Note: the PDK is modified. The flow below ran on ASAP7 with modified .lib files, in which the cells' delays, pin capacitances and power were randomly rescaled. The results are therefore not those of the original ASAP7. The other PDK files (.lef, .gds, wire RC) are unchanged.

## config.mk

```make
export PLATFORM = asap7
export DESIGN_NAME = btb_update_ctrl
export DESIGN_NICKNAME = d
export VERILOG_FILES = /design/src/rtl/btb_update_ctrl.sv
export SDC_FILE = /design/constraint.sdc
export NUM_CORES = 1
export LEC_CHECK = 0
export ABC_AREA = 0
export ABC_CLOCK_PERIOD_IN_PS = 990
export BUFFER_PORTS_ARGS = -buffer_cell BUFx2_ASAP7_75t_R
export CORE_MARGIN = 3
export CORE_UTILIZATION = 54
export CORNER = WC
export DETAILED_ROUTE_END_ITERATION = 16
export PLACE_DENSITY = 0.78
export REMOVE_ABC_BUFFERS = 1
export SETUP_SLACK_MARGIN = 20.0
export SYNTH_ARGS = -nofsm -noshare
export SYNTH_HDL_FRONTEND = slang
export SYNTH_SLANG_ARGS = --single-unit
export WC_NLDM_LIB_FILES = /design/modified/asap7sc7p5t_AO_RVT_SS_nldm_211120.lib /design/modified/asap7sc7p5t_INVBUF_RVT_SS_nldm_220122.lib /design/modified/asap7sc7p5t_OA_RVT_SS_nldm_211120.lib /design/modified/asap7sc7p5t_SIMPLE_RVT_SS_nldm_211120.lib /design/modified/asap7sc7p5t_SEQ_RVT_SS_nldm_220123.lib
```

## constraint.sdc

```tcl
# times in ps, capacitances in fF
create_clock -name clk -period 990 [get_ports clk]
set_input_delay 198 -clock clk [delete_from_list [all_inputs] [get_ports clk]]
set_output_delay 198 -clock clk [all_outputs]
set_load 0.5 [all_outputs]
```

## src/rtl/btb_update_ctrl.sv

```systemverilog
// Read-modify-write controller for BTB set storage: applies resolved-branch updates and sequences full flushes.
// Latency: accept at T, storage write at T+3, ready again at T+4; miss-not-taken completes at T+2 with no write.
// Backpressure: upd_ready is high only in IDLE; a flush takes 8 cycles and holds upd_ready low throughout.
module btb_update_ctrl #(
    parameter int NUM_SETS = 8,
    parameter int SET_W    = 128
) (
    input  logic                        clk,
    input  logic                        rst,
    input  logic                        upd_valid,
    output logic                        upd_ready,
    input  logic [31:0]                 upd_pc,
    input  logic [31:0]                 upd_target,
    input  logic                        upd_taken,
    input  logic                        flush,
    output logic [$clog2(NUM_SETS)-1:0] update_index,
    input  logic [SET_W-1:0]            update_set,
    output logic [$clog2(NUM_SETS)-1:0] write_index,
    output logic [SET_W-1:0]            write_set,
    output logic                        write_enable,
    output logic                        upd_done,
    output logic                        upd_hit
);
    localparam int IDX_W = $clog2(NUM_SETS);
    localparam int TAG_W = 32 - IDX_W - 2;

    typedef enum logic [2:0] {
        IDLE,
        LOOKUP,
        MODIFY,
        WRITE,
        FLUSH
    } state_t;

    state_t            state, state_n;
    logic [31:2]       pc_q;
    logic [31:0]       tgt_q;
    logic              taken_q;
    logic [SET_W-1:0]  set_q;
    logic [SET_W-1:0]  wr_set_q;
    logic              hit_q;
    logic [IDX_W-1:0]  flush_cnt;

    logic [63:0]       w0, w1, new_w0, new_w1;
    logic [TAG_W-1:0]  tag;
    logic              hit0, hit1, hit_c, need_wr, lru_new, victim;
    logic              unused_pc_bits;

    assign unused_pc_bits = ^upd_pc[1:0];

    function automatic logic [1:0] ctr_next(input logic [1:0] ctr, input logic taken);
        if (taken)
            ctr_next = (ctr == 2'd3) ? 2'd3 : ctr + 2'd1;
        else
            ctr_next = (ctr == 2'd0) ? 2'd0 : ctr - 2'd1;
    endfunction

    // Set modification: way layout {valid, tag[26:0], target[31:0], ctr[1:0], aux[1:0]}
    always_comb begin
        w0      = set_q[63:0];
        w1      = set_q[127:64];
        tag     = pc_q[31:IDX_W+2];
        hit0    = w0[63] && (w0[62:36] == tag);
        hit1    = w1[63] && (w1[62:36] == tag);
        hit_c   = hit0 || hit1;
        new_w0  = w0;
        new_w1  = w1;
        lru_new = w0[1];
        need_wr = 1'b0;
        victim  = 1'b0;
        if (hit0) begin
            new_w0[3:2] = ctr_next(w0[3:2], taken_q);
            if (taken_q)
                new_w0[35:4] = tgt_q;
            lru_new = 1'b1;
            need_wr = 1'b1;
        end else if (hit1) begin
            new_w1[3:2] = ctr_next(w1[3:2], taken_q);
            if (taken_q)
                new_w1[35:4] = tgt_q;
            lru_new = 1'b0;
            need_wr = 1'b1;
        end else if (taken_q) begin
            if (!w0[63])
                victim = 1'b0;
            else if (!w1[63])
                victim = 1'b1;
            else
                victim = w0[1];
            if (victim)
                new_w1 = {1'b1, tag, tgt_q, 2'b10, 2'b00};
            else
                new_w0 = {1'b1, tag, tgt_q, 2'b10, 2'b00};
            lru_new = ~victim;
            need_wr = 1'b1;
        end
        new_w0[1:0] = {lru_new, 1'b0};
        new_w1[1:0] = 2'b00;
    end

    always_comb begin
        state_n      = state;
        upd_ready    = 1'b0;
        write_enable = 1'b0;
        write_index  = '0;
        write_set    = '0;
        upd_done     = 1'b0;
        upd_hit      = 1'b0;
        case (state)
            IDLE: begin
                upd_ready = 1'b1;
                if (flush)
                    state_n = FLUSH;
                else if (upd_valid)
                    state_n = LOOKUP;
            end
            LOOKUP: state_n = MODIFY;
            MODIFY: begin
                if (need_wr) begin
                    state_n = WRITE;
                end else begin
                    state_n  = IDLE;
                    upd_done = 1'b1;
                end
            end
            WRITE: begin
                write_enable = 1'b1;
                write_index  = pc_q[IDX_W+1:2];
                write_set    = wr_set_q;
                upd_done     = 1'b1;
                upd_hit      = hit_q;
                state_n      = IDLE;
            end
            FLUSH: begin
                write_enable = 1'b1;
                write_index  = flush_cnt;
                if (flush_cnt == IDX_W'(NUM_SETS - 1))
                    state_n = IDLE;
            end
            default: state_n = IDLE;
        endcase
        // Reset overrides everything so an in-flight operation never reaches storage
        if (rst) begin
            upd_ready    = 1'b0;
            write_enable = 1'b0;
            write_index  = '0;
            write_set    = '0;
            upd_done     = 1'b0;
            upd_hit      = 1'b0;
        end
    end

    assign update_index = pc_q[IDX_W+1:2];

    always_ff @(posedge clk) begin
        if (rst) begin
            state     <= IDLE;
            pc_q      <= '0;
            tgt_q     <= '0;
            taken_q   <= 1'b0;
            set_q     <= '0;
            wr_set_q  <= '0;
            hit_q     <= 1'b0;
            flush_cnt <= '0;
        end else begin
            state <= state_n;
            case (state)
                IDLE: begin
                    if (flush) begin
                        flush_cnt <= '0;
                    end else if (upd_valid) begin
                        pc_q    <= upd_pc[31:2];
                        tgt_q   <= upd_target;
                        taken_q <= upd_taken;
                    end
                end
                LOOKUP: set_q <= update_set;
                MODIFY: begin
                    wr_set_q <= {new_w1, new_w0};
                    hit_q    <= hit_c;
                end
                FLUSH: flush_cnt <= flush_cnt + 1'b1;
                default: ;
            endcase
        end
    end

endmodule

```

## asap7_excerpts/config.mk

```make
# Some lines of asap7/config.mk
# The design's config.mk overrides what is set with ?=.
export DONT_USE_CELLS          = *x1p*_ASAP7* *xp*_ASAP7*
export DONT_USE_CELLS          += SDF* ICG*
export PLACE_DENSITY ?= 0.60
export MIN_ROUTING_LAYER       ?= M2
export MIN_CLK_ROUTING_LAYER   ?= M4
export MAX_ROUTING_LAYER       ?= M7
```

## asap7_excerpts/tech.lef

```lef
# Some lines of asap7/lef/asap7_tech_1x_201209.lef
LAYER M1
  TYPE ROUTING ;
  DIRECTION VERTICAL ;
  PITCH 0.036 ;
  WIDTH 0.018 ;
END M1
LAYER M2
  TYPE ROUTING ;
  DIRECTION HORIZONTAL ;
  WIDTH 0.018 ;
  PITCH 0.045 0.036 ;
END M2
LAYER M3
  TYPE ROUTING ;
  DIRECTION VERTICAL ;
  PITCH 0.036 ;
  WIDTH 0.018 ;
END M3
LAYER M4
  TYPE ROUTING ;
  DIRECTION HORIZONTAL ;
  PITCH 0.048 ;
  WIDTH 0.024 ;
END M4
LAYER M5
  TYPE ROUTING ;
  DIRECTION VERTICAL ;
  PITCH 0.048 ;
  WIDTH 0.024 ;
END M5
LAYER M6
  TYPE ROUTING ;
  DIRECTION HORIZONTAL ;
  PITCH 0.064 ;
  WIDTH 0.032 ;
END M6
LAYER M7
  TYPE ROUTING ;
  DIRECTION VERTICAL ;
  PITCH 0.064 ;
  WIDTH 0.032 ;
  TYPE ROUTING ;
  DIRECTION VERTICAL ;
END M7
# Some lines of asap7/lef/asap7sc7p5t_28_R_1x_220121a.lef
SITE asap7sc7p5t
  CLASS CORE ;
  SIZE 0.054 BY 0.270 ;
END asap7sc7p5t
```

## asap7_excerpts/setRC.tcl

```tcl
# Some lines of asap7/setRC.tcl
# Resistance in kohm and capacitance in fF, per um of wire. Final timing uses extracted values instead.
set_layer_rc -layer M2 -resistance 4.62311E-02 -capacitance 1.84542E-01
set_layer_rc -layer M3 -resistance 3.63251E-02 -capacitance 1.53955E-01
set_layer_rc -layer M4 -resistance 2.03083E-02 -capacitance 1.89434E-01
set_layer_rc -layer M5 -resistance 1.93005E-02 -capacitance 1.71593E-01
set_layer_rc -layer M6 -resistance 1.18619E-02 -capacitance 1.76146E-01
set_layer_rc -layer M7 -resistance 1.25311E-02 -capacitance 1.47030E-01
set_wire_rc -signal -resistance 3.23151E-02 -capacitance 1.73323E-01
set_wire_rc -clock -resistance 5.13971E-02 -capacitance 1.44549E-01
```

## asap7_excerpts/modified/cells.lib

```liberty
/* modified .lib: these are not the original PDK's values */
/* An excerpt, not the whole library; the values are the modified ones that the flow read. Cells:
   for some kinds of gate, the type with the most instances after synthesis of the first run. Some
   cells of the worst setup path after synthesis of the first run are included. Some of that path's
   arcs have their delay table, with only the index points near the path's slews and loads. Further
   tables are examples, with their first few index points only. Units and nominal conditions, the
   same in each file, are given once. Other cells, attributes and tables are omitted. */
/* /design/modified/asap7sc7p5t_AO_RVT_SS_nldm_211120.lib (modified) */
library (asap7sc7p5t_AO_RVT_SS_nldm_211120) {
  delay_model : table_lookup;
  capacitive_load_unit (1,ff);
  leakage_power_unit : "1pW";
  time_unit : "1ps";
  voltage_unit : "1V";
  nom_voltage : 0.63;
  lu_table_template (delay_template_7x7_x1) {
    variable_1 : input_net_transition;
    variable_2 : total_output_net_capacitance;
  }
  cell (AO21x1_ASAP7_75t_R) {
    area : 0.08748;
    pin (Y) {
      direction : output;
      function : "(A1 * A2) + (B)";
      max_capacitance : 46.08;
      timing () {
        related_pin : "A2";
        timing_sense : positive_unate;
        timing_type : combinational;
        cell_fall (delay_template_7x7_x1) {
          index_1 ("10, 20");
          index_2 ("0.72, 1.44, 2.88");
          values ( \
            "36.6705, 42.3109, 52.0101", \
            "40.2227, 45.8498, 55.5742" \
          );
        }
      }
    }
    pin (A1) {
      direction : input;
      capacitance : 0.571102;
    }
    pin (A2) {
      direction : input;
      capacitance : 0.58636;
    }
    pin (B) {
      direction : input;
      capacitance : 0.587347;
    }
  }
  cell (AO221x1_ASAP7_75t_R) {
    area : 0.1458;
    leakage_power () {
      value : 2204.76;
    }
    pin (Y) {
      direction : output;
      function : "(A1 * A2) + (B1 * B2) + (C)";
      max_capacitance : 46.08;
    }
    pin (A1) {
      direction : input;
      capacitance : 0.485242;
    }
    pin (A2) {
      direction : input;
      capacitance : 0.449181;
    }
    pin (B1) {
      direction : input;
      capacitance : 0.536858;
    }
    pin (B2) {
      direction : input;
      capacitance : 0.500678;
    }
    pin (C) {
      direction : input;
      capacitance : 0.497163;
    }
  }
}
/* /design/modified/asap7sc7p5t_INVBUF_RVT_SS_nldm_220122.lib (modified) */
library (asap7sc7p5t_INVBUF_RVT_SS_nldm_211120) {
  lu_table_template (delay_template_7x7_x1) {
    variable_1 : input_net_transition;
    variable_2 : total_output_net_capacitance;
  }
  power_lut_template (power_template_7x7_x1) {
    variable_1 : input_transition_time;
    variable_2 : total_output_net_capacitance;
  }
  cell (BUFx2_ASAP7_75t_R) {
    area : 0.0729;
    leakage_power () {
      value : 2074.49;
    }
    pin (Y) {
      direction : output;
      function : "A";
      max_capacitance : 92.16;
      internal_power () {
        related_pin : "A";
        rise_power (power_template_7x7_x1) {
          index_1 ("5, 10, 20");
          index_2 ("1.44, 2.88");
          values ( \
            "0.160213, 0.16751", \
            "0.157998, 0.165051", \
            "0.153125, 0.159101" \
          );
        }
      }
    }
    pin (A) {
      direction : input;
      capacitance : 0.491305;
    }
  }
  cell (BUFx3_ASAP7_75t_R) {
    area : 0.08748;
    pin (Y) {
      direction : output;
      function : "A";
      max_capacitance : 92.16;
      timing () {
        related_pin : "A";
        timing_sense : positive_unate;
        timing_type : combinational;
        cell_fall (delay_template_7x7_x1) {
          index_1 ("5, 10, 20, 40");
          index_2 ("1.44, 2.88, 5.76");
          values ( \
            "20.8482, 23.678, 28.4353", \
            "22.2029, 25.0475, 29.7854", \
            "25.2726, 28.1201, 32.8695", \
            "31.1129, 33.9388, 38.7061" \
          );
        }
      }
    }
    pin (A) {
      direction : input;
      capacitance : 0.570076;
    }
  }
  cell (INVx1_ASAP7_75t_R) {
    area : 0.04374;
    leakage_power () {
      value : 1279.96;
    }
    pin (Y) {
      direction : output;
      function : "!A";
      max_capacitance : 46.08;
    }
    pin (A) {
      direction : input;
      capacitance : 0.515102;
    }
  }
  cell (INVx2_ASAP7_75t_R) {
    area : 0.05832;
    pin (Y) {
      direction : output;
      function : "!A";
      max_capacitance : 92.16;
      timing () {
        related_pin : "A";
        timing_sense : negative_unate;
        timing_type : combinational;
        cell_fall (delay_template_7x7_x1) {
          index_1 ("40, 80, 160");
          index_2 ("1.44, 2.88");
          values ( \
            "12.6446, 16.8961", \
            "17.0693, 23.1109", \
            "22.9703, 31.2931" \
          );
        }
      }
    }
    pin (A) {
      direction : input;
      capacitance : 0.98733;
    }
  }
}
/* /design/modified/asap7sc7p5t_OA_RVT_SS_nldm_211120.lib (modified) */
library (asap7sc7p5t_OA_RVT_SS_nldm_211120) {
  lu_table_template (delay_template_7x7_x1) {
    variable_1 : input_net_transition;
    variable_2 : total_output_net_capacitance;
  }
  power_lut_template (power_template_7x7_x1) {
    variable_1 : input_transition_time;
    variable_2 : total_output_net_capacitance;
  }
  cell (OA211x2_ASAP7_75t_R) {
    area : 0.11664;
    leakage_power () {
      value : 2693.66;
    }
    pin (Y) {
      direction : output;
      function : "(A1 * B * C) + (A2 * B * C)";
      max_capacitance : 92.16;
      internal_power () {
        related_pin : "C";
        when : "(!A1 * A2 * B)";
        rise_power (power_template_7x7_x1) {
          index_1 ("5, 10, 20");
          index_2 ("1.44, 2.88");
          values ( \
            "0.197559, 0.202737", \
            "0.196631, 0.201823", \
            "0.194995, 0.2006" \
          );
        }
      }
    }
    pin (A1) {
      direction : input;
      capacitance : 0.371065;
    }
    pin (A2) {
      direction : input;
      capacitance : 0.39475;
    }
    pin (B) {
      direction : input;
      capacitance : 0.299252;
    }
    pin (C) {
      direction : input;
      capacitance : 0.307628;
    }
  }
  cell (OA21x2_ASAP7_75t_R) {
    area : 0.10206;
    pin (Y) {
      direction : output;
      function : "(A1 * B) + (A2 * B)";
      max_capacitance : 92.16;
      timing () {
        related_pin : "A1";
        timing_sense : positive_unate;
        timing_type : combinational;
        cell_fall (delay_template_7x7_x1) {
          index_1 ("20, 40, 80");
          index_2 ("1.44, 2.88");
          values ( \
            "42.281, 47.9068", \
            "47.312, 52.9008", \
            "55.4804, 61.3861" \
          );
        }
      }
    }
    pin (A1) {
      direction : input;
      capacitance : 0.420664;
    }
    pin (A2) {
      direction : input;
      capacitance : 0.445198;
    }
    pin (B) {
      direction : input;
      capacitance : 0.435919;
    }
  }
}
/* /design/modified/asap7sc7p5t_SIMPLE_RVT_SS_nldm_211120.lib (modified) */
library (asap7sc7p5t_SIMPLE_RVT_SS_nldm_211120) {
  lu_table_template (delay_template_7x7_x1) {
    variable_1 : input_net_transition;
    variable_2 : total_output_net_capacitance;
  }
  cell (AND3x1_ASAP7_75t_R) {
    area : 0.08748;
    leakage_power () {
      value : 2095.84;
    }
    pin (Y) {
      direction : output;
      function : "(A * B * C)";
      max_capacitance : 46.08;
    }
    pin (A) {
      direction : input;
      capacitance : 0.455394;
    }
    pin (B) {
      direction : input;
      capacitance : 0.42424;
    }
    pin (C) {
      direction : input;
      capacitance : 0.423585;
    }
  }
  cell (AND4x1_ASAP7_75t_R) {
    area : 0.10206;
    pin (Y) {
      direction : output;
      function : "(A * B * C * D)";
      max_capacitance : 46.08;
      timing () {
        related_pin : "D";
        timing_sense : positive_unate;
        timing_type : combinational;
        cell_fall (delay_template_7x7_x1) {
          index_1 ("5, 10, 20");
          index_2 ("0.72, 1.44");
          values ( \
            "21.5192, 25.3316", \
            "23.2262, 27.024", \
            "26.4908, 30.2966" \
          );
        }
      }
    }
    pin (A) {
      direction : input;
      capacitance : 0.459041;
    }
    pin (B) {
      direction : input;
      capacitance : 0.424081;
    }
    pin (C) {
      direction : input;
      capacitance : 0.421066;
    }
    pin (D) {
      direction : input;
      capacitance : 0.436979;
    }
  }
  cell (MAJx2_ASAP7_75t_R) {
    area : 0.13122;
    leakage_power () {
      value : 3578.56;
    }
    pin (Y) {
      direction : output;
      function : "(A * B) + (A * C) + (B * C)";
      max_capacitance : 92.16;
      timing () {
        related_pin : "A";
        timing_sense : positive_unate;
        timing_type : combinational;
        cell_rise (delay_template_7x7_x1) {
          index_1 ("5, 10, 20");
          index_2 ("1.44, 2.88");
          values ( \
            "27.9048, 33.0876", \
            "29.2472, 34.4155", \
            "32.0606, 37.2176" \
          );
        }
      }
    }
    pin (A) {
      direction : input;
      capacitance : 0.561439;
    }
    pin (B) {
      direction : input;
      capacitance : 1.05669;
    }
    pin (C) {
      direction : input;
      capacitance : 0.891447;
    }
  }
  cell (NAND2x1_ASAP7_75t_R) {
    area : 0.08748;
    leakage_power () {
      value : 1499.25;
    }
    pin (Y) {
      direction : output;
      function : "(!A) + (!B)";
      max_capacitance : 46.08;
      timing () {
        related_pin : "A";
        timing_sense : negative_unate;
        timing_type : combinational;
        cell_rise (delay_template_7x7_x1) {
          index_1 ("5, 10");
          index_2 ("0.72, 1.44, 2.88");
          values ( \
            "13.4356, 17.6959, 26.0369", \
            "14.9114, 19.2082, 27.5839" \
          );
        }
      }
    }
    pin (A) {
      direction : input;
      capacitance : 1.10988;
    }
    pin (B) {
      direction : input;
      capacitance : 1.10933;
    }
  }
  cell (NOR2x1_ASAP7_75t_R) {
    area : 0.08748;
    leakage_power () {
      value : 1677.14;
    }
    pin (Y) {
      direction : output;
      function : "(!A * !B)";
      max_capacitance : 46.08;
      timing () {
        related_pin : "A";
        timing_sense : negative_unate;
        timing_type : combinational;
        cell_rise (delay_template_7x7_x1) {
          index_1 ("5, 10");
          index_2 ("0.72, 1.44, 2.88");
          values ( \
            "10.7374, 14.318, 21.401", \
            "11.9941, 15.6013, 22.7134" \
          );
        }
      }
    }
    pin (A) {
      direction : input;
      capacitance : 1.16585;
    }
    pin (B) {
      direction : input;
      capacitance : 1.18501;
    }
  }
  cell (OR3x1_ASAP7_75t_R) {
    area : 0.08748;
    leakage_power () {
      value : 1706.47;
    }
    pin (Y) {
      direction : output;
      function : "(A) + (B) + (C)";
      max_capacitance : 46.08;
    }
    pin (A) {
      direction : input;
      capacitance : 0.538195;
    }
    pin (B) {
      direction : input;
      capacitance : 0.500685;
    }
    pin (C) {
      direction : input;
      capacitance : 0.501196;
    }
  }
  cell (OR4x1_ASAP7_75t_R) {
    area : 0.10206;
    pin (Y) {
      direction : output;
      function : "(A) + (B) + (C) + (D)";
      max_capacitance : 46.08;
      timing () {
        related_pin : "B";
        timing_sense : positive_unate;
        timing_type : combinational;
        cell_fall (delay_template_7x7_x1) {
          index_1 ("10, 20");
          index_2 ("1.44, 2.88");
          values ( \
            "45.584, 53.1517", \
            "46.9277, 54.4942" \
          );
        }
      }
    }
    pin (A) {
      direction : input;
      capacitance : 0.542908;
    }
    pin (B) {
      direction : input;
      capacitance : 0.499682;
    }
    pin (C) {
      direction : input;
      capacitance : 0.495736;
    }
    pin (D) {
      direction : input;
      capacitance : 0.514447;
    }
  }
  cell (TIELOx1_ASAP7_75t_R) {
    area : 0.04374;
    leakage_power () {
      value : 2.53835;
    }
    pin (L) {
      direction : output;
      function : "0";
    }
  }
  cell (XOR2x2_ASAP7_75t_R) {
    area : 0.16038;
    leakage_power () {
      value : 5760.18;
    }
    pin (Y) {
      direction : output;
      function : "(A * !B) + (!A * B)";
      max_capacitance : 92.16;
      timing () {
        related_pin : "A";
        timing_sense : positive_unate;
        timing_type : combinational;
        when : "!B";
        cell_rise (delay_template_7x7_x1) {
          index_1 ("5, 10, 20");
          index_2 ("1.44, 2.88");
          values ( \
            "25.9173, 30.7077", \
            "27.0601, 31.8402", \
            "29.0287, 33.8087" \
          );
        }
      }
    }
    pin (A) {
      direction : input;
      capacitance : 0.847255;
    }
    pin (B) {
      direction : input;
      capacitance : 0.901156;
    }
  }
}
/* /design/modified/asap7sc7p5t_SEQ_RVT_SS_nldm_220123.lib (modified) */
library (asap7sc7p5t_SEQ_RVT_SS_nldm_220123) {
  lu_table_template (delay_template_7x7) {
    variable_1 : input_net_transition;
    variable_2 : total_output_net_capacitance;
  }
  power_lut_template (passive_power_template_7x1) {
    variable_1 : input_transition_time;
  }
  cell (DFFHQNx1_ASAP7_75t_R) {
    area : 0.2916;
    leakage_power () {
      value : 4690.88;
    }
    pin (QN) {
      direction : output;
      function : "IQN";
      max_capacitance : 46.08;
      timing () {
        related_pin : "CLK";
        timing_sense : non_unate;
        timing_type : rising_edge;
        cell_rise (delay_template_7x7) {
          index_1 ("5, 10");
          index_2 ("1.44, 2.88, 5.76");
          values ( \
            "78.8307, 91.7182, 113.463", \
            "80.6866, 93.5801, 115.321" \
          );
        }
      }
    }
    pin (CLK) {
      direction : input;
      capacitance : 0.437705;
      internal_power () {
        when : "(!D * !QN)";
        fall_power (passive_power_template_7x1) {
          index_1 ("5, 10");
          values ( \
            "0.509971, 0.507595" \
          );
        }
      }
    }
    pin (D) {
      direction : input;
      capacitance : 0.514231;
    }
    ff (IQN,IQNN) {
      clocked_on : "CLK";
      next_state : "!D";
    }
  }
}
```

(results with the modified .lib)
Cells and area after synthesis of the first run, for the excerpt's cell types.
Cells by type: BUFx2 (count 373, area 27.192 µm²); DFFHQNx1 (count 320, area 93.312 µm²); NOR2x1 (count 248, area 21.695 µm²); OA211x2 (count 227, area 26.477 µm²); INVx1 (count 138, area 6.036 µm²); NAND2x1 (count 135, area 11.810 µm²); OR3x1 (count 130, area 11.372 µm²); AO221x1 (count 89, area 12.976 µm²); AO21x1 (count 74, area 6.474 µm²); AND3x1 (count 49, area 4.287 µm²); XOR2x2 (count 28, area 4.491 µm²); BUFx3 (count 13, area 1.137 µm²); OR4x1 (count 12, area 1.225 µm²); AND4x1 (count 9, area 0.919 µm²); OA21x2 (count 9, area 0.919 µm²); MAJx2 (count 2, area 0.262 µm²); INVx2 (count 1, area 0.058 µm²); TIELOx1 (count 1, area 0.044 µm²); types not in the excerpt (21) (count 192, area 28.227 µm²); total (count 2050, area 258.912 µm²).

Worst setup path after synthesis of the first run, arc by arc. No wires, ideal clock.

Path type: reg-to-output. Launch clock arrival: 0.0 ps.

Arc by arc: DFFHQNx1 (pins CLK->QN, edge in and out rise->rise, slew at the input 0.0 ps, fanout 4, load capacitance 3.44 fF, arc delay 94.1 ps); INVx2 (pins A->Y, edge in and out rise->fall, slew at the input 68.2 ps, fanout 3, load capacitance 1.57 fF, arc delay 16.3 ps); AO222x2 (pins A2->Y, edge in and out fall->fall, slew at the input 17.2 ps, fanout 2, load capacitance 1.99 fF, arc delay 88.2 ps); OR3x1 (pins B->Y, edge in and out fall->fall, slew at the input 34.9 ps, fanout 1, load capacitance 0.50 fF, arc delay 35.4 ps); OR4x1 (pins B->Y, edge in and out fall->fall, slew at the input 12.7 ps, fanout 6, load capacitance 2.58 fF, arc delay 51.9 ps); OA21x2 (pins A1->Y, edge in and out fall->fall, slew at the input 30.9 ps, fanout 1, load capacitance 0.57 fF, arc delay 41.6 ps); BUFx3 (pins A->Y, edge in and out fall->fall, slew at the input 14.5 ps, fanout 5, load capacitance 3.07 fF, arc delay 26.7 ps); AO21x1 (pins A2->Y, edge in and out fall->fall, slew at the input 15.1 ps, fanout 1, load capacitance 0.43 fF, arc delay 36.2 ps); AND4x1 (pins D->Y, edge in and out fall->fall, slew at the input 15.8 ps, fanout 1, load capacitance 0.49 fF, arc delay 23.9 ps); BUFx2 (pins A->Y, edge in and out fall->fall, slew at the input 10.0 ps, fanout 1, load capacitance 0.50 fF, arc delay 22.1 ps).

Arrival time: 436.4 ps. Required time: 792.0 ps. Path slack: 355.6 ps.

(results with the modified .lib)
==> results of run 1 <==
==> where the power goes <==
part	total [mW]	switching [mW]	internal [mW]
logic	0.138	0.0609	0.0735
registers	0.399	0.0189	0.378
clock network	0.243	0.109	0.134
total	0.779	0.188	0.586
==> metrics by stage <==
step / util (%) / area (um2) / total power, mW / worst slack, ps
after floorplan: - / 230 / 0.527 / -316
after global placement: 55.4 / 262 / 0.542 / 292
after detailed placement: 55.4 / 262 / 0.544 / 291
after CTS: 57.1 / 270 / 0.779 / 217
after global routing: 57.1 / 270 / 0.795 / 196
final: 57.1 / 270 / 0.779 / 213
==> cell families (layout without fill, tap and decap cells) <==
| kind of cell | count (synthesis) | in the layout | share of synthesized area, % |
|---|---|---|---|
| AOI/OAI and AO/OA | 544 | 544 | 26.7 |
| xor gates and xnor gates | 39 | 39 | 2.42 |
| adders and majority gates | 2 | 2 | 0.101 |
| buffers and inverters | 531 | 531 | 13.7 |
| DFF | 320 | 320 | 36.0 |
| other | 1 | 3 | 0.0169 |
| and+or+nand+nor | 613 | 613 | 21.1 |
==> per-layer routing <==
layer	share of wire (%)	vias up	GRT usage (%)
M1	-	6886	-
M2	33	9911	20.7
M3	43	1383	18.1
M4	13	333	3.77
M5	9.9	0	5.84
M6	0	0	0
M7	0	-	0
==> flip-flops by register name (all words and copies together), names as in the netlist <==
register	cells
set_q	125
wr_set_q	125
tgt_q	32
pc_q	30
flush_cnt	3
state	3
hit_q	1
taken_q	1
==> cell usage in the layout (no fill, tap or decap), drive strengths merged, types with 66 or more instances in the layout <==
master | netlist | layout
NOR2 | 248 | 248
OR3 | 130 | 130
INV | 139 | 145
OA211 | 227 | 227
AO221 | 89 | 89
AOI21 | 66 | 66
AO21 | 74 | 74
BUF | 392 | 384
DFFHQN | 320 | 320
NAND2 | 135 | 135
==> path summary, 6_finish.rpt <==
path	start	endpoint	slack (ps)	depth (start not counted)
worst max-delay path	pc_q[31]	upd_done	213	8
worst min-delay path	wr_set_q[63]	wr_set_q[63]	103	1
worst max register to register	pc_q[31]	wr_set_q[100]	328	8
worst min register to register	wr_set_q[63]	wr_set_q[63]	103	1
==> worst register-to-register path, stage delays in order (launching register included) <==
cell      delay [ps]
DFFHQNx1         111
INVx1             29
AO222x2           90
OR3x1             38
OR4x1             62
OA21x2            53
BUFx3             65
AND2x4           127
AO221x1           75
==> cell type report <==
type / instances / area [um2]
timing repair buffer: 358 / 27.3
clock buffer: 26 / 6.79
clock inverter: 8 / 1.15
sequential: 320 / 93.3
tap: 160 / 4.67
tie: 3 / 0.131
fill: 2329 / 203
inverter: 139 / 6.14
multi-input combinational: 1198 / 130
==> results.txt, run 1 <==
The run finished, with violations left. The checks that failed: max-slew violations. The commonest cells after synthesis are 373 x BUFx2, 320 x DFFHQNx1, 248 x NOR2x1. The flip-flop and latch count after synthesis is 320. Once the clock tree was built, the resizer swapped 0 gates to a different size.

The setup violation total in the final timing report came out at 0. The sum of M3 wire segment lengths after detailed routing is 2.93 mm. For this design, the slowest cell found on the critical path is DFFHQNx1.

Sequential cells were found to cover a little over a third of the synthesized design area. The area share of the largest cell type after synthesis came out at 36.0%. The wire length on M2 came out at 2.26 mm. In this run the horizontal extent of the chip is 27.9 um. The floorplan core area came out at roughly 470 um2. Broken down by cell family, the worst path's largest delay share belongs to compound AO/OA/AOI/OAI gates. The number of DRC markers in iteration 0 came out at 609. The mean routed wirelength per cell came out at 3.05 um. The H-tree depth reported by CTS is 1.

The average footprint of a synthesized cell came out at 0.126 um2. The largest stage delay on the critical path came out at roughly 110 ps. For the worst setup path, the data required time is 792 ps. The share of post-route cells with drive strength above 1 came out at 35.4%.

TritonCTS created 20 clock buffers. The area growth from synthesis to layout came out at 4.16%. The count of buffers from port buffering came out at 326. The dominant register cell in the synthesized netlist is DFFHQNx1. The worst setup path category is flop to output pin. The mapped cell area came out at between 200 and 300 um2. The transition time of the tightest slew-check pin came out at approximately 370 ps. The number of buffers added for setup after CTS is 0. The first-pass GRT wire length is 9.71 mm. After detailed routing, the number of remaining DRC violations is 0.

The number of buffers and inverters on the critical path came out at 2. The minimum clock period after layout came out at 777 ps. The via count of the first global-routing pass is about 16k. The tool flagged a number of max-cap violations equal to 0. The power density relative to cell area is a little under 3000 nW/um2.

The largest net degree at the start of global routing is 147. The die covers 778 um2. For this run, asynchronously set or reset flops after synthesis account for 0%. The count of clock tree sinks is 320.

The HPWL reported at the end of detailed placement came out at 4.64 mm. The number of nets in the finished design came out at 2237. The largest fanout on the critical path is 6. The number of buffers on the longest clock path came out at 3. The maximum vdd ir drop is 2250 uV. The initial standard-cell utilization of the core came out at 54.8%. TritonCTS built the clock tree. The repair_antennas step left the layout with diodes totalling 0. Across every metal layer, demand over resource in global routing totals under 10%. Counting tap cells, the placed design contains a total of around 2.2k instances.

The number of routed nets with antenna violations is 0. The fmax is 1290 MHz. The final critical path takes up 78.5% of the cycle.

335 I/O pins were placed. For this run the aggregate overflow at the end of global routing stands at 0. The count of cell types in the netlist is 39. The critical path goes through INVx1 > AO222x2 > OR3x1 > OR4x1 > OA21x2 > AO21x1 > AND4x1 > BUFx2. The final count of pins violating max slew is 81. The number of standard-cell rows in the floorplan is 80. Hold is met by 103 ps. The wire length reported by the detailed router is 6.75 mm. The iteration count of the initial detailed-routing pass is 4. The worst setup path is launched from a flop. The clock network latency to the later pin of the worst-skew pair is approximately 110 ps.

Data on the critical path arrives at its endpoint at 579 ps. The most common cell in the synthesized netlist is BUFx2. The tree is rooted in a BUFx8.

STA classifies the critical path endpoint as an output pin. The number of buffers inserted by hold repair at cts is 0. From bottom edge to top edge, the die measures 27.9 um. The leakage power summed over all cells came out at roughly 4600 nW. After routing, the total negative slack on setup checks comes to 0 ps. The post-layout instance count excluding filler cells is roughly 2.2k. The M4 wire length came out at roughly 890 um. The clock transition time at the flip-flop clock pins of the worst setup and hold paths came out at 20 ps. The synthesis warning total is 1. The number of failing hold endpoints at the final stage came to 0. At the end of routability-driven placement, the weighted congestion stood at 0.576.

On the final layout, the worst clock skew is ~9.8 ps. The routed layout has 18.5k vias. Synthesis produced a netlist whose cell count is 2050. The type of the tightest min-delay check is flop to flop. Setup repair after global routing left no endpoint under its margin. The headroom to the max-slew limit is -16.0%.

Ranked by total cell area, the synthesized netlist is headed by DFFHQNx1 36%, BUFx2 11%, OA211x2 10%. The per-cell via count in the routed design came out at about 8.4. The synthesized design spends more area on one cell type than any other, namely DFFHQNx1.
Power figures use the tool's default switching activity.
==> inputs of run 2 (changes only) <==
- ABC_AREA: 0 -> 1
- ABC_CLOCK_PERIOD_IN_PS: 990 -> 680
- CORE_UTILIZATION: 54 -> 53
- PLACE_DENSITY: 0.78 -> 0.79
- clock period: 990 -> 680 ps (I/O delays scaled with it)
(results with the modified .lib)
==> results.txt, run 2 <==
The run finished with clean final reports. The mapped cell area is 280 um2 (+8.0%). The clock network latency to the later pin of the worst-skew pair is 107 ps (+2 ps). The first-pass GRT wire length is 10.6 mm (+9.1%). The minimum clock period after layout came out at 639 ps. For hold timing, the worst endpoint is set_q[56]. The count of pins on the block boundary is 335 (unchanged). The data required time of the critical path is 544 ps (-248 ps).

The number of buffers inserted by hold repair at cts came to 0 (unchanged). The maximum vdd ir drop is 2050 uV (-9.2%). The number of standard-cell rows in the floorplan is 84 (+5.0%). The post-detailed-placement cell area is 286 um2 (+9.3%). The post-layout instance count excluding filler cells is 2564 (+16%). The share of total power in sequential cells is 46.8% (-4.4 points). The leakage power summed over all cells came out at 5480 nW (+18%). The combined global-route utilization of all metal layers is 9.96% (+0.14 points). The net switching power of the design was 0.359 mW (+90%). The largest registers in the layout are set_q x125, wr_set_q x125, tgt_q x32.

The count of buffers from port buffering is 326 (unchanged). The count of clock tree sinks is 320 (unchanged). The start point of the worst min-delay path is update_set[56].

The number of buffers inserted during clock tree synthesis came out at 20 (unchanged). The worst path setup slack after routing came out at 41.2 ps (-172 ps). The share of the synthesized netlist area taken by xor and xnor gates came out at 2.24% (-0.18 points). The placed instance count came out at 2508 (+15%). The final count of pins violating max slew was 0 (-100%). The overall die area is 839 um2 (+7.8%). The largest total area in the synthesized netlist belongs to DFFHQNx1. The number of cells produced by synthesis came out at 2344 (+14%). STA classifies the critical path endpoint as an output pin. The last weighted congestion value of the routability-driven placer is 0.574 (-0.33%). The critical path is of the flop to output pin type.

From synthesis to final layout, the design area changed by 5.68%. The average footprint of a synthesized cell is 0.119 um2 (-5.6%). The final-layout fill cell count came to 2623 (+13%). In this run the worst hold path is classified as input pin to flop.

The HPWL reported at the end of detailed placement came to 5.03 mm (+8.4%). The wire length reported by the detailed router came out at 7.26 mm (+7.6%). The final period utilization is 93.9%. The number of DRC markers in iteration 0 came out at 491 (-19%). The iteration count of the initial detailed-routing pass came out at 4 (unchanged). The worst reg-to-reg path cell count came out at 11 (+3). The die width is 29.0 um (+3.8%).

In this run the clock root is driven by a BUFx8. The via count was 19.9k (+7.6%). The post-route standard cell area excluding fillers came out at 295 um2 (+9.5%).

The library cell used most frequently in the layout, excluding fill and tap cells, is BUFx2. The clock transition time at the flip-flop clock pins of the worst setup and hold paths is 20 ps (about the same). The total congestion overflow came out at 0 (unchanged). The headroom to the max-slew limit is 8.84% (+25 points). The number of buffers on the longest clock path is 3 (unchanged). Counting instances in the post-synthesis netlist gives the leading cell types as 370 x BUFx2, 320 x DFFHQNx1, 254 x NOR2x1. The mean routed wirelength per cell came out at 2.83 um (-7.2%). The worst endpoint data arrival time is 503 ps (-76 ps). The die height was 29.0 um (+3.8%).

The endpoint identified for the worst register-to-register timing path is wr_set_q[11]. The top cell types in the final layout, fill and taps aside, are 331 x BUFx2, 320 x DFFHQNx1, 254 x NOR2x1. The simple-gate area share of the yosys netlist came out at 20.3% (-0.75 points). In this run the critical register-to-register path is launched from pc_q[29].

The reg-to-reg setup timing slack came out at 99 ps (-229 ps). The maximum clock skew at final layout is 11.0 ps (+1.13 ps). The internal power component is 0.966 mW (+65%). The number of failing hold endpoints at the final stage is 0 (unchanged).

The transition time of the tightest slew-check pin is 292 ps (-79.4 ps). The DRC violation count after routing came out at 0 (unchanged). The flip-flop and latch count after synthesis was 320 (unchanged).

The worst hold slack came out at 64.1 ps (-38.6 ps). The area share of the largest cell type after synthesis came out at 33.4% (-2.7 points). In the post-synthesis netlist, the cell with the most instances is BUFx2.

Setup repair after global routing left no endpoint under its margin. The H-tree depth reported by CTS was 1 (unchanged). The number of nets in the finished design is 2583 (+15%).

The worst setup slack after placement came out at 96.4 ps (-194 ps). The fmax is 1570 MHz. The count of cell types in the netlist is 31 (-21%). The largest fanout on the critical path is 3 (-3).

The per-cell via count in the routed design came out at 7.77 (-7.1%). The combinational share of power is 27.3% (+9.6 points). The synthesis warning total came to 1 (unchanged). The floorplan core area came out at 519 um2 (+9.9%). The number of max-cap violations came out at 0 (unchanged). The synthesized-area fraction occupied by ao, oa, aoi and oai cells is 30.7% (+4.0 points). The switching fraction of total power came out at 27.0% (+2.8 points). STA classifies the critical path startpoint as a flop.

The part of the power in the clock network was 25.9% (-5.3 points). By area the synthesized netlist is led by DFFHQNx1 33%, BUFx2 9.6%, OAI21x1 9.6%. The setup violation total in the final timing report came out at 0 (unchanged).

The async set or reset register ratio after synthesis is 0% (unchanged). The largest net degree at the start of global routing is 128 (-13%). The via count of the first global-routing pass is 18.2k (+11%). The largest family of logic cells by synthesized area is compound AO/OA/AOI/OAI gates. The power density relative to cell area is 4500 nW/um2 (+56%). The initial standard-cell utilization of the core is 53.8% (-0.98 points). The final antenna diode count came to 0 (unchanged).

The number of routed nets with antenna violations is 0 (unchanged). The share of post-route cells with drive strength above 1 came out at 41.5% (+6.1 points). The cell count of the worst hold path came to 2 (+1). In the synthesized netlist the dominant register cell turns out to be DFFHQNx1. The adder-cell share of the synthesized area came out at 0.188% (+0.086 points).

The part of the Yosys area used for sequential elements is 33.4% (-2.7 points). The power after layout came out at 1.33 mW (+71%). TritonCTS built the clock tree.
[run 2: logic make-up (layout without fill, tap and decap cells)]
logic type / count (synthesis) / count (layout)
other cells: 1 / 3
compound gates: 750 / 750
flops: 320 / 320
buf+inv: 590 / 640
xor+xnor: 39 / 39
simple gates: 640 / 640
fa+ha+maj: 4 / 4
[run 2: power by group through the flow]
stage / clock, mW / sequential [mW] / combinational, mW
final: 0.344 / 0.622 / 0.363
after global routing: 0.357 / 0.625 / 0.377
after CTS: 0.344 / 0.623 / 0.358
after detailed placement: 0 / 0.639 / 0.352
after global placement: 0 / 0.638 / 0.349
after floorplan: 0 / 0.633 / 0.323
[run 2: worst max path at each step]
| stage | start | end | slack [ps] | cells after the start |
|---|---|---|---|---|
| 2_1_floorplan | state[1] | wr_set_q[1] | -1126 | 6 |
| 3_3_place_gp | pc_q[16] | wr_set_q[67] | 99 | 11 |
| 3_5_place_dp | pc_q[8] | wr_set_q[67] | 96 | 11 |
| 4_1_cts | pc_q[19] | upd_done | 21 | 12 |
| 5_1_grt | pc_q[29] | upd_done | 21 | 10 |
| 6_report | pc_q[29] | upd_done | 41 | 10 |
[run 2: cell type report]
class | count | area [um2] | share of cell area, %
clock buffers | 28 | 6.85 | 2.32
clock inverters | 4 | 0.292 | 0.0987
inverters | 216 | 9.68 | 3.28
multi-input cells | 1433 | 149 | 50.6
flip-flops and latches | 320 | 93.3 | 31.6
well taps | 168 | 4.90 | 1.66
tie cells | 3 | 0.131 | 0.0444
repair buffers | 392 | 30.8 | 10.4
[run 2: metal layers]
layer | wire length (um) | track usage (%)
M7 | 0 | 0
M2 | 2480 | 21.2
M6 | 0 | 0
M3 | 3230 | 19.0
M5 | 431 | 3.43
M4 | 1120 | 5.01
[run 2: worst max-delay path, cell delays in order, from the launching register on]
cell and delay (ps):
DFFHQNx1 85, BUFx3 29, XNOR2x2 43, NAND2x1 23
NOR2x1 29, NAND3x2 38, NOR3x2 26, OR3x1 43
AO21x1 45, INVx1 11, BUFx2 21
[run 2: timing repair]
action	4_1_cts	5_1_grt
endpoints found under the setup margin	1	1
gates resized for setup	0	1
setup buffers	13	11
pin swaps	0	5
[run 2: stage by stage]
step	TNS [ps]	util [%]
floorplan	-214437	-
global placement	0	55.1
detailed placement	0	55.1
CTS	0	56.7
global route	0	56.9
finish	0	56.9
==> inputs of run 3 (changes only) <==
- ABC_AREA: 1 -> unset
- CORE_UTILIZATION: 53 -> 52
- RECOVER_POWER: unset -> 100
(results with the modified .lib)
==> results.txt, run 3 (synthesis results as in run 1) <==
The iteration count of the initial detailed-routing pass is 4 (unchanged). The fraction of M4 tracks used by global routing came out at 4.56% (-0.46 points). STA classifies the critical path startpoint as a flop. The worst endpoint data arrival time came out at 543 ps (+40 ps).

The largest registers in the layout are set_q x125, wr_set_q x125, tgt_q x32. The worst setup path category is flop to output pin. The H-tree depth reported by CTS is 1 (unchanged). The count of pins on the block boundary is 335 (unchanged). The largest stage delay on the critical path was 96 ps (+11 ps). The combined global-route utilization of all metal layers was 9.82% (-0.13 points).

The floorplan core area is 487 um2 (-6.3%). The power density relative to cell area came out at 4290 nW/um2 (-4.7%). The number of routed nets with antenna violations came out at 0 (unchanged). The setup TNS is 0 ps (unchanged). The final count of pins violating max slew came out at 85 (+85). In this design, the largest share of critical-path delay is due to simple AND/OR/NAND/NOR gates.

The number of buffers and inverters on the critical path came out at 2 (-1). The type of the tightest min-delay check is input pin to flop. The HPWL reported at the end of detailed placement was 4.82 mm (-4.3%). The final-layout fill cell count came out at 2406 (-8.3%).

The sum of M3 wire segment lengths after detailed routing came out at 3.10 mm (-4.2%). The minimum clock period after layout came out at 679 ps (+39.7 ps). The largest individual stage delay along the critical path comes from the cell DFFHQNx1.

The mean routed wirelength per cell is 3.07 um (+8.6%). The endpoint class of the critical path is an output pin. The maximum vdd ir drop was 2400 uV (+18%). The setup violation total in the final timing report is 0 (unchanged). The die width is 28.3 um (-2.2%). The top cell types in the final layout, fill and taps aside, are 338 x BUFx2, 320 x DFFHQNx1, 248 x NOR2x1. The via count came out at 18.9k (-5.0%). The wire length reported by the detailed router is 6.92 mm (-4.8%). The flow ran to the end, but the final reports show violations.

The per-cell via count in the routed design is 8.41 (+8.3%). The library cell used most frequently in the layout, excluding fill and tap cells, is BUFx2. CTS placed an instance of BUFx8 at the clock tree root. The number of buffers inserted by hold repair at cts came to 0 (unchanged).

The wire length on M2 came out at 2.21 mm (-11%). The leakage power summed over all cells came out at 4750 nW (-13%). The maximum clock skew at final layout came out at 13.1 ps (+2.18 ps). The number of DRC markers in iteration 0 was 584 (+19%). The global-route track usage on M3 came out at 18.7% (-0.33 points). The largest fanout on the critical path came to 3 (unchanged). The number of nets in the finished design is 2270 (-12%). The overall die area came out at 802 um2 (-4.4%).

The layer flagged by global routing as most heavily used is M2. The count of buffers from port buffering is 326 (unchanged). The transition time of the tightest slew-check pin came out at 328 ps (+36.8 ps). The number of buffers inserted during clock tree synthesis came out at 20 (unchanged). The final antenna diode count was 0 (unchanged). The first-pass GRT wire length came out at 10.0 mm (-5.5%). The M2 track demand over resource was 20.3% (-0.97 points).

The clock transition time at the flip-flop clock pins of the worst setup and hold paths came out at 20 ps (about the same). The clock network latency to the later pin of the worst-skew pair came out at 108 ps (about the same). The initial standard-cell utilization of the core came out at 53.2% (-0.61 points).

The checks that failed: max-slew violations. The power after layout is 1.17 mW (-12%). The DRC violation count after routing is 0 (unchanged). Setup repair after global routing could not meet its margin everywhere.

The M4 wire length is 1.03 mm (-7.7%). The area growth from synthesis to layout is 5.70% (about the same). The count of clock tree sinks is 320 (unchanged).

TritonCTS built the clock tree. The number of standard-cell rows in the floorplan came out at 81 (-3.6%). The share of post-route cells with drive strength above 1 is 36.5% (-5.0 points).

Walking the worst path, the cells encountered are BUFx2 > XOR2x2 > OR4x1 > OR5x1 > OR3x1 > OA21x2 > AO21x1 > AND4x1 > BUFx3. The number of max-cap violations is 0 (unchanged). The last weighted congestion value of the routability-driven placer came to 0.591 (+3.0%).

The total congestion overflow is 0 (unchanged). The fmax came out at 1470 MHz (-5.9%). The largest net degree at the start of global routing came to 99 (-23%).

The number of buffers on the longest clock path was 3 (unchanged). The die height came to 28.3 um (-2.2%). The headroom to the max-slew limit came to -2.66% (-11 points). The number of failing hold endpoints at the final stage was 0 (unchanged). The data required time of the critical path is 544 ps (about the same).

The final period utilization is 99.8% (+5.8 points). The via count of the first global-routing pass is 16.7k (-8.1%).
## run 3: final cells by class
cell class	instances	area, um2	share of cell area [%]
flip-flops and latches	320	93.3	34.1
clock buffers	28	7.95	2.90
repair buffers	391	30.3	11.1
well taps	162	4.72	1.73
tie cells	3	0.131	0.0479
clock inverters	8	0.904	0.330
multi-input cells	1198	130	47.6
inverters	139	6.14	2.24
## run 3: per-layer routing
| layer | share of wire [%] | up-vias |
|---|---|---|
| M3 | 45 | 1469 |
| M1 | - | 6954 |
| M4 | 15 | 312 |
| M6 | 0.029 | 0 |
| M2 | 32 | 10184 |
| M7 | 0 | - |
| M5 | 8.4 | 4 |
## run 3: timing repair
action	CTS	global route
resized for setup	1	0
setup buffers	15	5
setup endpoints to repair	1	1
pin swaps	1	2
## run 3: final timing paths
kind	from	to	slack, ps	cells after the start
worst max-delay path	pc_q[19]	upd_done	1	9
worst min-delay path	update_set[107]	set_q[107]	77	2
worst max register to register	pc_q[19]	wr_set_q[92]	72	9
worst min register to register	wr_set_q[63]	wr_set_q[63]	102	1
## run 3: power breakdown
group          switching, mW  total (mW)  leakage [nW]  internal, mW
registers             0.0269       0.579          1230         0.551
logic                 0.0903       0.205          3310         0.112
clock network          0.159       0.390           209         0.231
## run 3: worst reg2reg max path, stage delays in order, from the launching register on
cell      delay, ps
DFFHQNx1         96
BUFx2            36
XOR2x2           31
OR4x1            46
OR5x1            61
NOR3x1           63
AOI21x1          53
BUFx6f           43
AO21x1          107
AOI221x1         36
## run 3: per-stage QoR
step	instances	hold slack, ps	instance area [um2]	utilization (%)	setup slack (ps)
detailed placement	2193	101	263	54.1	88.1
global placement	2193	102	263	54.1	89.3
finish	2249	76.7	274	56.2	1.50
floorplan	1660	96.9	230	-	-626
CTS	2244	71.2	274	56.2	-4.92
global route	2249	69.1	274	56.2	-13.0
